## src/rtl/length_counter_bank.sv

```systemverilog
// Bank of NCH length counters. Each counter is loaded from the shared 32-entry decode ROM,
// cleared when its enable bit drops, and stepped down on half-frame ticks unless halted.
module length_counter_bank #(
  parameter int NCH          = 4,
  parameter int CNT_W        = 8,
  parameter bit RELOAD_QUIRK = 1'b1
) (
  input  logic               CLK,
  input  logic               RES,
  input  logic [NCH-1:0]     load_ch,
  input  logic [4:0]         load_idx,
  input  logic               en_wr,
  input  logic [NCH-1:0]     en_data,
  input  logic [NCH-1:0]     halt,
  input  logic               tick,
  output logic [NCH-1:0]     active,
  output logic [NCH-1:0]     expired,
  output logic [NCH*CNT_W-1:0] count
);

  logic [CNT_W-1:0] cnt_q [NCH];
  logic [CNT_W-1:0] cnt_d [NCH];
  logic [NCH-1:0]   en_q;
  logic [NCH-1:0]   en_next;
  logic [NCH-1:0]   exp_d;
  logic [7:0]       rom_val;
  logic [CNT_W-1:0] load_val;

  always_comb begin
    rom_val = 8'd0;
    case (load_idx)
      5'd0:  rom_val = 8'd10;   5'd1:  rom_val = 8'd254;
      5'd2:  rom_val = 8'd20;   5'd3:  rom_val = 8'd2;
      5'd4:  rom_val = 8'd40;   5'd5:  rom_val = 8'd4;
      5'd6:  rom_val = 8'd80;   5'd7:  rom_val = 8'd6;
      5'd8:  rom_val = 8'd160;  5'd9:  rom_val = 8'd8;
      5'd10: rom_val = 8'd60;   5'd11: rom_val = 8'd10;
      5'd12: rom_val = 8'd14;   5'd13: rom_val = 8'd12;
      5'd14: rom_val = 8'd26;   5'd15: rom_val = 8'd14;
      5'd16: rom_val = 8'd12;   5'd17: rom_val = 8'd16;
      5'd18: rom_val = 8'd24;   5'd19: rom_val = 8'd18;
      5'd20: rom_val = 8'd48;   5'd21: rom_val = 8'd20;
      5'd22: rom_val = 8'd96;   5'd23: rom_val = 8'd22;
      5'd24: rom_val = 8'd192;  5'd25: rom_val = 8'd24;
      5'd26: rom_val = 8'd72;   5'd27: rom_val = 8'd26;
      5'd28: rom_val = 8'd16;   5'd29: rom_val = 8'd28;
      5'd30: rom_val = 8'd32;   5'd31: rom_val = 8'd30;
      default: rom_val = 8'd0;
    endcase
  end

  assign load_val = CNT_W'(rom_val);

  // Loads see the enable value written in the same cycle.
  assign en_next = en_wr ? en_data : en_q;

  always_comb begin
    exp_d = '0;
    for (int i = 0; i < NCH; i++) begin
      cnt_d[i] = cnt_q[i];
      if (!en_next[i]) begin
        cnt_d[i] = '0;
      end else if (load_ch[i] && !(RELOAD_QUIRK && tick && (cnt_q[i] != '0))) begin
        cnt_d[i] = load_val;
      end else if (tick && !halt[i] && (cnt_q[i] != '0)) begin
        cnt_d[i] = cnt_q[i] - CNT_W'(1);
        exp_d[i] = (cnt_q[i] == CNT_W'(1));
      end
    end
  end

  always_ff @(posedge CLK) begin
    if (RES) begin
      en_q    <= '0;
      expired <= '0;
      for (int i = 0; i < NCH; i++) cnt_q[i] <= '0;
    end else begin
      en_q    <= en_next;
      expired <= exp_d;
      for (int i = 0; i < NCH; i++) cnt_q[i] <= cnt_d[i];
    end
  end

  always_comb begin
    for (int i = 0; i < NCH; i++) begin
      count[i*CNT_W +: CNT_W] = cnt_q[i];
      active[i]               = (cnt_q[i] != '0);
    end
  end

endmodule
```

## config.mk

```make
export PLATFORM = asap7
export DESIGN_NAME = length_counter_bank
export DESIGN_NICKNAME = d
export VERILOG_FILES = /design/src/rtl/length_counter_bank.sv
export SDC_FILE = /design/constraint.sdc
export NUM_CORES = 1
export LEC_CHECK = 0
export BUFFER_PORTS_ARGS = -buffer_cell BUFx3_ASAP7_75t_R
export CAP_MARGIN = 40
export CORE_ASPECT_RATIO = 1.5
export CORE_UTILIZATION = 45
export CORNER = TC
export CTS_CLUSTER_SIZE = 30
export DETAILED_ROUTE_END_ITERATION = 7
export GPL_TIMING_DRIVEN = 0
export PLACE_DENSITY = 0.72
export SLEW_MARGIN = 0
export SYNTH_ARGS = -nofsm -noshare
export SYNTH_HDL_FRONTEND = slang
export SYNTH_SLANG_ARGS = --single-unit
```

## constraint.sdc

```tcl
# times in ps, capacitances in fF
create_clock -name CLK -period 380 [get_ports CLK]
set_input_delay 38 -clock CLK [delete_from_list [all_inputs] [get_ports CLK]]
set_output_delay 38 -clock CLK [all_outputs]
set_load 5 [all_outputs]
```

### Word-level counts from Yosys, hierarchy flattened

Memory sizes are Yosys's and may differ from the RTL's.
Cells that the tools add are included.

* reduce and logical (&&, ||, !) cells: 32
* bitwise logic cells: 12
* multiplexer cells: 20
* add/sub/neg operators: 4
* eq/ne operators: 4

Operator list (number)
* 8-bit two-way mux: 16
* 8-bit by 1-bit == test with 1-bit output, second input constant: 4
* 8-bit nonzero test: 4
* 8-bit by 1-bit subtractor with 8-bit output, second input constant: 4
* 1-bit logical AND: 16
* 4-bit OR reduction: 4
* 1-bit zero test: 8
* 1-bit inverter: 8
* 4-bit two-way mux: 1
* 1-bit OR: 4
* 1-bit two-way mux: 3

* memory bits (writable): 32
* memories kept: 2
* input bits: 21
* word-level logic and storage cells: 79
* bits in read-only memories: 224
* output and inout bits: 40
* register bits: 8

Memory list
* (name not given): depth 32, bits a word 7, rd ports 1, clocked after memory_dff 0, write ports 0, line 31 `case (load_idx)`
* cnt_q: depth 4, bits a word 8, rd ports 4, clocked after memory_dff 0, write ports 4, line 21 `logic [CNT_W-1:0] cnt_q [NCH];`

### Longest topological paths before layout

Gate-level depths: netlist of run 1.
An unclocked memory read counts as a cell.

* word-level depth: 8
* gate-level depth with buffers: 8
* mapped depth without buffers: 5

### Worst setup path after synthesis of run 1

OpenSTA, ideal clock, no wires.

* path type: flip-flop to flip-flop
* start: mem cnt_q[2][5]
* end: mem cnt_q[2][5]
* library setup time: 17.9 ps
* cell stages (with the launch flop): 6
* setup slack: 99.0 ps
* arrival time: 263.1 ps
* clock period less this slack: 281.0 ps
* required time: 362.1 ps
* path buffers: 0
* path through: DFFHQNx1 > AND5x2 > AOI211x1 > AND4x2 > AO32x1 > OA21x2

RTL lines (line)
* start: declaration: 21

==> flow_metrics.py, run 1 <==
metrics = {
    "run_status": {
        "status": "completed",
    },
    "placement": {
        "dp_hpwl_um": 628.4,
        "place_ws_ps": 77.39,
        "port_buffers": 55,
        "dp.cells": 449,
        "gp_congestion": 0.5396,
    },
    "floorplanning": {
        "start_util": 0.4568,
        "io-pin-count": 61,
        "rows": 41,
        "die_area_um2": 124.3,
        "core-area_um2": 81.90,
        "die_width_um": 9.444,
        "fp.dieH_um": 13.17,
    },
    "clock_network": {
        "ctsHoldBuffers": 0,
        "numCtsBuffers": 5,
        "cts_resized": 0,
        "cts.path.max_buffers": 2,
        "htree_levels": 2,
        "cts_num_sinks": 40,
        "cts_setup_buffers": 0,
        "cts.reportedPaths.clkPinSlew_ps": 24,
        "clk_latency_ps": 57,
        "cts_tree": "built",
        "cts-root-buf": "BUFx4",
    },
    "pwr": {
        "p_leak_nw": 43.33,
        "vdd_drop_max_mv": 2.215,
        "power_uw": 309.9,
        "powerDensity_nw_per_um2": 6814,
    },
    "routing": {
        "drc": 0,
        "drtPass1Iterations": 3,
        "drt-total-wl_um": 822,
        "drt-initial-drc-count": 54,
        "vias": 3092,
        "routed_via_density": 6.766,
        "wl_per_cell_um": 1.799,
        "ant_nets": 0,
    },
    "synthesis": {
        "synth-seq-cells": 40,
        "yosysWarningCount": 1,
        "synth_area_um2": 37.41,
        "synth_nets": 333,
        "synth_top_flop_cell": "DFFHQNx1",
        "ys_async_sr_fraction": 0,
        "synthCells": 312,
        "avgSynthCellArea_um2": 0.1199,
        "synth-seq-area-share": 0.3118,
        "ys_types": 34,
    },
    "sta": {
        "max_freq_ghz": 3.311,
        "period_needed_ps": 302.0,
        "period_share": 0.7948,
        "finalSetupViolCount": 0,
        "tightest_slew_ps": 113.5,
        "hold_viol_final": 0,
        "report.final.slew_viol_count": 0,
        "rsz0062_at_grt": "false",
        "setup-tns-final_ps": 0,
        "fin_ws_ps": 77.98,
        "skew_ps": 2.817,
        "relSlewSlack": 0.6452,
    },
    "grt": {
        "grt_pass1_wl_mm": 1.314,
        "grt-ovfl-total": 0,
        "grt_use_m2": 0.1588,
        "grt_usage": 0.08109,
        "grt_pass1_vias": 2903,
        "use_m3": 0.1818,
        "grt_util_m4": 0.01970,
        "grt_max_degree": 13,
        "busiest_layer": "M3",
    },
    "critical_path": {
        "critPathArrivalTime_ps": 358,
        "worstPathRequired_ps": 436,
        "crit_path_end_kind": "flop",
        "path_max_fanout": 10,
        "start_kind": "flop",
        "crit_type": "reg2reg",
    },
    "finish": {
        "layout_common_cells": "57 x BUFx3, 54 x INVx1, 40 x DFFHQNx1",
        "area_delta_synth_final_pct": 21.55,
        "utilization": 0.5553,
        "layout.nets": 395,
        "drive_gt1_frac": 0.3653,
        "fin_cells": 457,
        "antennaDiodeCount": 0,
        "final_common_cell": "BUFx3",
    },
    "hold_path": {
        "min_path_type": "in2reg",
    },
    "run": {
        "max_cap_violations": 0,
    },
}
-- critical path: stages, from the launching register on --
cell and delay [ps]:
DFFHQNx1 79, AND5x2 50, AOI211x1 60, AND4x2 53, AO32x1 35, OA21x2 24
-- worst paths after layout --
kind,startpoint,to,depth (start not counted),slack (ps)
max,cnt_q[2][5]$_SDFFE_PP0P_,cnt_q[2][6]$_SDFFE_PP0P_,5,78
min,load_ch[3],cnt_q[3][0]$_SDFFE_PP0P_,3,6
max reg2reg,cnt_q[2][5]$_SDFFE_PP0P_,cnt_q[2][6]$_SDFFE_PP0P_,5,78
min reg2reg,cnt_q[1][1]$_SDFFE_PP0P_,expired[1]$_SDFF_PP0_,1,72
-- flip-flops by register name (all words and copies together), names as in the netlist --
name     count
cnt_q       32
en_q         4
expired      4
-- cell type report --
class,count,area (um2)
Inverter,54,2.362
Tap cell,82,2.391
Multi-Input combinational cell,202,22.12
Timing Repair Buffer,55,4.811
Sequential cell,40,11.66
Fill cell,508,36.42
Clock buffer,7,0.7873
Buffer,16,1.268
Clock inverter,1,0.07290
-- cells in the mapped netlist, types with 2 or more instances --
cell       n  area (um2)
INVx1     54       2.362
DFFHQNx1  40       11.66
AND4x1    25       2.552
AND3x1    20       1.750
OA21x2    19       1.939
AND2x2    16       1.400
AO21x1    14       1.225
BUFx2     13      0.9477
AO32x1    12       1.400
NAND2x1   12       1.050
OR3x1     11      0.9623
AOI211x1  10       1.750
OA211x2   10       1.166
AOI21x1    8      0.9331
NOR2x1     8      0.6998
AND5x1     5      0.5832
NOR3x1     5      0.8019
OAI21x1    5      0.5832
AND4x2     4      0.4666
OR4x1      3      0.3062
AO221x1    2      0.2916
BUFx3      2      0.1750
NAND3x1    2      0.3208
XNOR2x2    2      0.3208
-- routing by layer --
| layer | part of all wire | vias up | wire (um) |
|---|---|---|---|
| M1 | - | 1251 | - |
| M6 | 0 | 0 | 0 |
| M4 | 0.067 | 42 | 55 |
| M7 | 0 | - | 0 |
| M5 | 0.041 | 0 | 34 |
| M3 | 0.54 | 164 | 446 |
| M2 | 0.35 | 1635 | 286 |
-- cell families (layout without fill, tap and decap cells) --
family,count (synthesis),count (layout),share of synthesized area
XOR/XNOR,2,2,0.008574
flip-flops,40,40,0.3118
AO/OA/AOI/OAI,86,86,0.2759
buffers and inverters,70,133,0.09704
AND/OR/NAND/NOR,114,114,0.3067
-- stage by stage --
step	area, um2	hold WS (ps)
final	45.48	6.390
after global routing	45.48	5.229
after CTS	45.48	5.732
after detailed placement	44.61	69.85
after global placement	44.61	68.79
after floorplan	37.41	47.16
-- power breakdown --
part / switching [mW] / internal, mW / leakage [nW]
clock network: 0.0436 / 0.0385 / 1.05
logic: 0.0510 / 0.0408 / 33.5
registers: 0.00585 / 0.130 / 8.83
total: 0.101 / 0.209 / 43.3
Power figures use the tool's default switching activity.
==> run 2, diff against run 1 <==
==> constraint.sdc (replaced) <==
# times in ps, capacitances in fF
create_clock -name CLK -period 290 [get_ports CLK]
set_input_delay 29 -clock CLK [delete_from_list [all_inputs] [get_ports CLK]]
set_output_delay 29 -clock CLK [all_outputs]
set_load 5 [all_outputs]
==> flow_metrics.py, run 2 (synthesis results as in run 1) <==
metrics = {
    "finish": {
        "antennaDiodeCount": 0,
        "largest-register": "cnt_q",
        "layout_common_cells": "59 x BUFx3, 54 x INVx1, 38 x DFFHQNx1",
        "drive_gt1_frac": 0.3757,
        "final_common_cell": "BUFx3",
        "regArea_um2": 11.69,
        "reg_top3": "cnt_q x32, en_q x4, expired x4",
        "fillers": 504,
        "area_delta_synth_final_pct": 22.29,
        "largest_reg_flops": 32,
        "layout.nets": 398,
        "multi_input_area_um2": 22.12,
    },
    "routing": {
        "routed_via_density": 6.865,
        "drc": 0,
        "drt-total-wl_um": 826,
        "vias": 3158,
        "wl_m4_um": 57,
        "wl_m3_um": 446,
        "wl_per_cell_um": 1.796,
        "ant_nets": 0,
        "drt-initial-drc-count": 69,
        "wl_m2_um": 288,
        "drtPass1Iterations": 2,
    },
    "sta": {
        "hold_viol_final": 0,
        "rsz0062_at_grt": "false",
        "relSlewSlack": 0.8042,
        "setup-tns-final_ps": 0,
        "max_freq_ghz": 3.495,
        "period_share": 0.9866,
        "finalSetupViolCount": 0,
        "tightest_slew_ps": 62.64,
        "fin_ws_ps": 3.873,
        "period_needed_ps": 286.1,
        "report.final.slew_viol_count": 0,
        "skew_ps": 3.234,
    },
    "run": {
        "max_cap_violations": 0,
    },
    "grt": {
        "grt_use_m2": 0.1591,
        "use_m3": 0.1827,
        "grt_util_m4": 0.01970,
        "grt_pass1_wl_mm": 1.321,
        "grt-ovfl-total": 0,
        "grt_max_degree": 13,
        "grt_pass1_vias": 2919,
        "busiest_layer": "M3",
        "grt_usage": 0.08138,
    },
    "run_status": {
        "status": "completed",
    },
    "critical_path": {
        "crit_path_end_kind": "flop",
        "start_kind": "flop",
        "critPathArrivalTime_ps": 332,
        "cpLargestDelayFamily": "compound AO/OA/AOI/OAI gates",
        "crit_slowest_cell": "DFFHQNx2",
        "cp.depth": 6,
        "crit_type": "reg2reg",
        "path_buf_inv": 1,
        "worstPathCellList": "AND4x1, AND4x1, OA21x2, BUFx2, AO32x1, OA21x2",
        "path_max_fanout": 10,
        "r2r_cells": 6,
        "worstPathRequired_ps": 336,
        "slowest_delay_ps": 74,
    },
    "floorplanning": {
        "core-area_um2": 81.90,
        "rows": 41,
        "io-pin-count": 61,
        "die_width_um": 9.444,
        "fp.dieH_um": 13.17,
        "die_area_um2": 124.3,
        "start_util": 0.4568,
    },
    "pwr": {
        "vdd_drop_max_mv": 2.250,
        "powerDensity_nw_per_um2": 8900,
        "p_leak_nw": 43.87,
        "pwr-share-clk": 0.265,
        "p_comb_frac": 0.298,
        "p_int_uw": 275.0,
        "p_seq_frac": 0.437,
        "p_switching_uw": 132.2,
        "swShare": 0.3246,
    },
    "placement": {
        "place_ws_ps": -12.61,
        "dp_hpwl_um": 628.4,
        "gp_congestion": 0.5396,
        "port_buffers": 55,
    },
    "clock_network": {
        "cts.path.max_buffers": 2,
        "clk_latency_ps": 57,
        "htree_levels": 2,
        "cts_num_sinks": 40,
        "cts.reportedPaths.clkPinSlew_ps": 24,
        "cts_tree": "built",
        "cts-root-buf": "BUFx4",
        "numCtsBuffers": 5,
    },
    "hold_path": {
        "whs_path_depth": 3,
        "min_path_type": "in2reg",
    },
}
==> run 2: worst register-to-register path, stage delays in order (launching register included) <==
cell and delay, ps:
DFFHQNx2 74, AND4x1 37, AND4x1 41, OA21x2 30, BUFx2 36, AO32x1 36, OA21x2 21
==> run 2: layer usage <==
metal / vias to the layer above / share of wire
M2: 1662 / 0.35
M7: - / 0
M6: 0 / 0
M3: 196 / 0.54
M5: 0 / 0.041
M1: 1257 / -
M4: 43 / 0.069
==> run 2: area by class of cell <==
cell class,count,area share
multi-input cells,202,0.4834
clock inverters,1,0.001593
well taps,82,0.05226
clock buffers,7,0.01721
plain buffers,16,0.02772
repair buffers,58,0.1106
flip-flops and latches,40,0.2556
inverters,54,0.05163
==> run 2: worst paths after layout <==
| path | start | endpoint | slack [ps] |
|---|---|---|---|
| min reg2reg | cnt_q[1][1]$_SDFFE_PP0P_ | expired[1]$_SDFF_PP0_ | 72 |
| max reg2reg | cnt_q[3][1]$_SDFFE_PP0P_ | cnt_q[3][4]$_SDFFE_PP0P_ | 4 |
| max | cnt_q[3][1]$_SDFFE_PP0P_ | cnt_q[3][4]$_SDFFE_PP0P_ | 4 |
| min | load_ch[1] | cnt_q[1][5]$_SDFFE_PP0P_ | 11 |
==> run 2: what timing repair did <==
item	CTS	global route
endpoints found under the setup margin	4	1
hold buffers	1	0
resized for setup	0	2
setup buffers	2	0
pin swaps	1	0
hold endpoints to repair	1	0
==> run 2: metrics by stage <==
step / cells / hold slack, ps / instance area [um2] / power (mW) / utilization
finish: 460 / 10.78 / 45.75 / 0.4072 / 0.5587
global route: 460 / 10.30 / 45.75 / 0.4177 / 0.5587
CTS: 460 / 9.565 / 45.72 / 0.4076 / 0.5583
detailed placement: 449 / 60.85 / 44.61 / 0.3050 / 0.5448
global placement: 449 / 59.79 / 44.61 / 0.3044 / 0.5448
floorplan: 312 / 38.16 / 37.41 / 0.2770 / -
==> run 2: power by group through the flow <==
stage | Sequential, mW | Combinational [mW] | Clock (mW)
2_1_floorplan | 0.184 | 0.0932 | 0
3_3_place_gp | 0.185 | 0.119 | 0
3_5_place_dp | 0.185 | 0.120 | 0
4_1_cts | 0.178 | 0.121 | 0.108
5_1_grt | 0.179 | 0.126 | 0.113
6_report | 0.178 | 0.121 | 0.108
==> run 3, diff against run 2 <==
--- a/config.mk
+++ b/config.mk
@@ -5,6 +5,7 @@
 export SDC_FILE = /design/constraint.sdc
 export NUM_CORES = 1
 export LEC_CHECK = 0
+export ABC_AREA = 1
 export BUFFER_PORTS_ARGS = -buffer_cell BUFx3_ASAP7_75t_R
 export CAP_MARGIN = 40
 export CORE_ASPECT_RATIO = 1.5
@@ -13,7 +14,9 @@
 export CTS_CLUSTER_SIZE = 30
 export DETAILED_ROUTE_END_ITERATION = 7
 export GPL_TIMING_DRIVEN = 0
-export PLACE_DENSITY = 0.72
+export MAX_ROUTING_LAYER = M5
+export PLACE_DENSITY = 0.7
+export SETUP_SLACK_MARGIN = 30.0
 export SLEW_MARGIN = 0
 export SYNTH_ARGS = -nofsm -noshare
 export SYNTH_HDL_FRONTEND = slang
==> flow_metrics.py, run 3 <==
metrics = {
    "pwr": {
        "pwr-share-clk": 0.186,
        "p_seq_frac": 0.337,
        "powerDensity_nw_per_um2": 8841,
        "p_switching_uw": 213.7,
        "p_int_uw": 324.6,
        "vdd_drop_max_mv": 2.469,
        "p_leak_nw": 58.72,
        "swShare": 0.3970,
        "p_comb_frac": 0.477,
    },
    "routing": {
        "wl_m3_um": 561,
        "drt-initial-drc-count": 77,
        "ant_nets": 0,
        "wl_per_cell_um": 1.581,
        "vias": 3544,
        "drt-total-wl_um": 974,
        "wl_m2_um": 335,
        "drtPass1Iterations": 3,
        "wl_m4_um": 35,
        "routed_via_density": 5.753,
        "drc": 0,
    },
    "finish": {
        "largest_reg_flops": 32,
        "layout_common_cells": "106 x BUFx3, 65 x INVx1, 64 x NOR2x1",
        "final_common_cell": "BUFx3",
        "largest-register": "cnt_q",
        "area_delta_synth_final_pct": 29.00,
        "antennaDiodeCount": 0,
        "drive_gt1_frac": 0.3702,
        "layout.nets": 544,
        "reg_top3": "cnt_q x32, en_q x4, expired x4",
    },
    "floorplanning": {
        "die_width_um": 10.36,
        "die_area_um2": 150.7,
        "start_util": 0.4571,
        "rows": 46,
        "fp.dieH_um": 14.55,
        "io-pin-count": 61,
        "core-area_um2": 103.3,
    },
    "clock_network": {
        "clk_latency_ps": 57,
        "cts.reportedPaths.clkPinSlew_ps": 25,
        "cts_tree": "built",
        "cts.path.max_buffers": 2,
        "cts_num_sinks": 40,
        "numCtsBuffers": 5,
        "cts-root-buf": "BUFx4",
        "htree_levels": 2,
    },
    "hold_path": {
        "min_path_type": "in2reg",
    },
    "grt": {
        "grt_usage": 0.1061,
        "grt_pass1_vias": 3622,
        "use_m3": 0.1946,
        "grt_use_m2": 0.1504,
        "busiest_layer": "M3",
        "grt_util_m4": 0.01300,
        "grt-ovfl-total": 0,
        "grt_pass1_wl_mm": 1.602,
        "grt_max_degree": 12,
    },
    "synthesis": {
        "ys_types": 31,
        "synth_nets": 429,
        "synth_area_leaders": "DFFHQNx1 25%, AOI21x1 14%, NOR2x1 13%",
        "synth_top_area_share": 0.2471,
        "synth_area_um2": 47.21,
        "synth-seq-cells": 40,
        "yosysTopAreaCell": "DFFHQNx1",
        "synthCells": 408,
        "synth_top_flop_cell": "DFFHQNx1",
        "synth-seq-area-share": 0.2471,
        "yosysMostFrequentCell": "NOR2x1",
        "yosysWarningCount": 1,
        "ys_async_sr_fraction": 0,
        "avgSynthCellArea_um2": 0.1157,
        "synthTopCellsByCount": "69 x NOR2x1, 67 x INVx1, 55 x AOI21x1, 49 x NAND2x1, 40 x DFFHQNx1",
    },
    "sta": {
        "tightest_slew_ps": 117.1,
        "max_freq_ghz": 3.863,
        "fin_ws_ps": 31.15,
        "finalSetupViolCount": 0,
        "rsz0062_at_grt": "true",
        "setup-tns-final_ps": 0,
        "hold_viol_final": 0,
        "relSlewSlack": 0.6339,
        "period_needed_ps": 258.8,
        "report.final.slew_viol_count": 0,
        "period_share": 0.8926,
        "skew_ps": 3.216,
    },
    "placement": {
        "port_buffers": 55,
        "place_ws_ps": 18.69,
        "dp_hpwl_um": 756.1,
        "gp_congestion": 0.5889,
    },
    "critical_path": {
        "cp_common_cell": "NOR2x2",
        "crit_slowest_cell": "DFFHQNx2",
        "worstPathRequired_ps": 335,
        "slowest_delay_ps": 78,
        "path_max_fanout": 8,
        "crit_type": "reg2reg",
        "critPathArrivalTime_ps": 304,
        "worstPathCellList": "NAND2x2, NOR2x2, AOI21x1, NOR2x2, NOR2x2, NAND2x1, AOI21x1",
        "crit_path_end_kind": "flop",
        "start_kind": "flop",
    },
    "run_status": {
        "status": "completed",
    },
    "run": {
        "max_cap_violations": 0,
    },
}
run 3: changes by cell type in the layout (fill, tap and decap cells not counted), moves of 18 or more:
cell,before,now
BUFx3,59,106
AND4x1,25,4
NOR2x2,0,18
NOR2x1,8,64
NAND2x1,12,48
AOI21x1,8,55
run 3: timing repair:
action | 4_1_cts | 5_1_grt
pin swaps | 11 | 15
setup buffers | 30 | 21
hold buffers | 2 | 0
setup endpoints to repair | 25 | 23
gates resized for setup | 5 | 10
hold endpoints to repair | 4 | 0
run 3: critical path, delay by kind of cell (launching register included):
| kind | cells | cell delay (ps) |
|---|---|---|
| and+or+nand+nor | 5 | 123 |
| DFF | 1 | 78 |
| AOI/OAI and AO/OA | 2 | 43 |
run 3: metrics by stage:
| step | hold WS, ps | cell area [um2] | std cells | utilization | power, mW |
|---|---|---|---|---|---|
| 2_1_floorplan | 37.06 | 47.21 | 408 | - | 0.3686 |
| 3_5_place_dp | 51.18 | 54.70 | 555 | 0.5296 | 0.4078 |
| 4_1_cts | 1.305 | 58.47 | 595 | 0.5661 | 0.5194 |
| 3_3_place_gp | 50.76 | 54.70 | 555 | 0.5296 | 0.4064 |
| 6_report | 1.851 | 60.90 | 616 | 0.5896 | 0.5384 |
| 5_1_grt | 0.9690 | 60.90 | 616 | 0.5896 | 0.5554 |
run 3: layout make-up:
class	count	area, um2
Buffer	8	0.7727
Clock buffer	8	0.7727
Tap cell	92	2.683
Fill cell	575	42.38
Inverter	73	3.397
Multi-Input combinational cell	287	31.94
Timing Repair Buffer	108	9.594
Sequential cell	40	11.74
run 3: worst paths after layout:
path	depth (start not counted)	to	slack, ps	start
worst min register to register	1	en_q[0]$_SDFF_PP0_	51	en_q[0]$_SDFF_PP0_
worst min-delay path	3	en_q[0]$_SDFF_PP0_	2	en_wr
worst max-delay path	7	cnt_q[3][2]$_SDFFE_PP0P_	31	cnt_q[3][0]$_SDFFE_PP0P_
worst max register to register	7	cnt_q[3][2]$_SDFFE_PP0P_	31	cnt_q[3][0]$_SDFFE_PP0P_
run 3: cell families (layout without fill, tap and decap cells):
group | count (synthesis) | in the layout | share of synthesized area
AND/OR/NAND/NOR | 179 | 179 | 0.3845
flip-flops | 40 | 40 | 0.2471
buffers and inverters | 81 | 197 | 0.08771
XOR/XNOR | 14 | 14 | 0.04756
AO/OA/AOI/OAI | 94 | 94 | 0.2332
run 3: per-layer routing:
layer	vias to the layer above	share of wire
M3	120	0.58
M6	0	0
M7	-	0
M5	0	0.043
M1	1510	-
M2	1867	0.34
M4	47	0.036
run 3: power by group through the flow:
stage	Combinational (mW)	Sequential, mW	Clock (mW)
after floorplan	0.179	0.189	0
after global placement	0.216	0.190	0
after detailed placement	0.218	0.190	0
after CTS	0.236	0.182	0.101
after global routing	0.268	0.182	0.106
final	0.257	0.182	0.0999
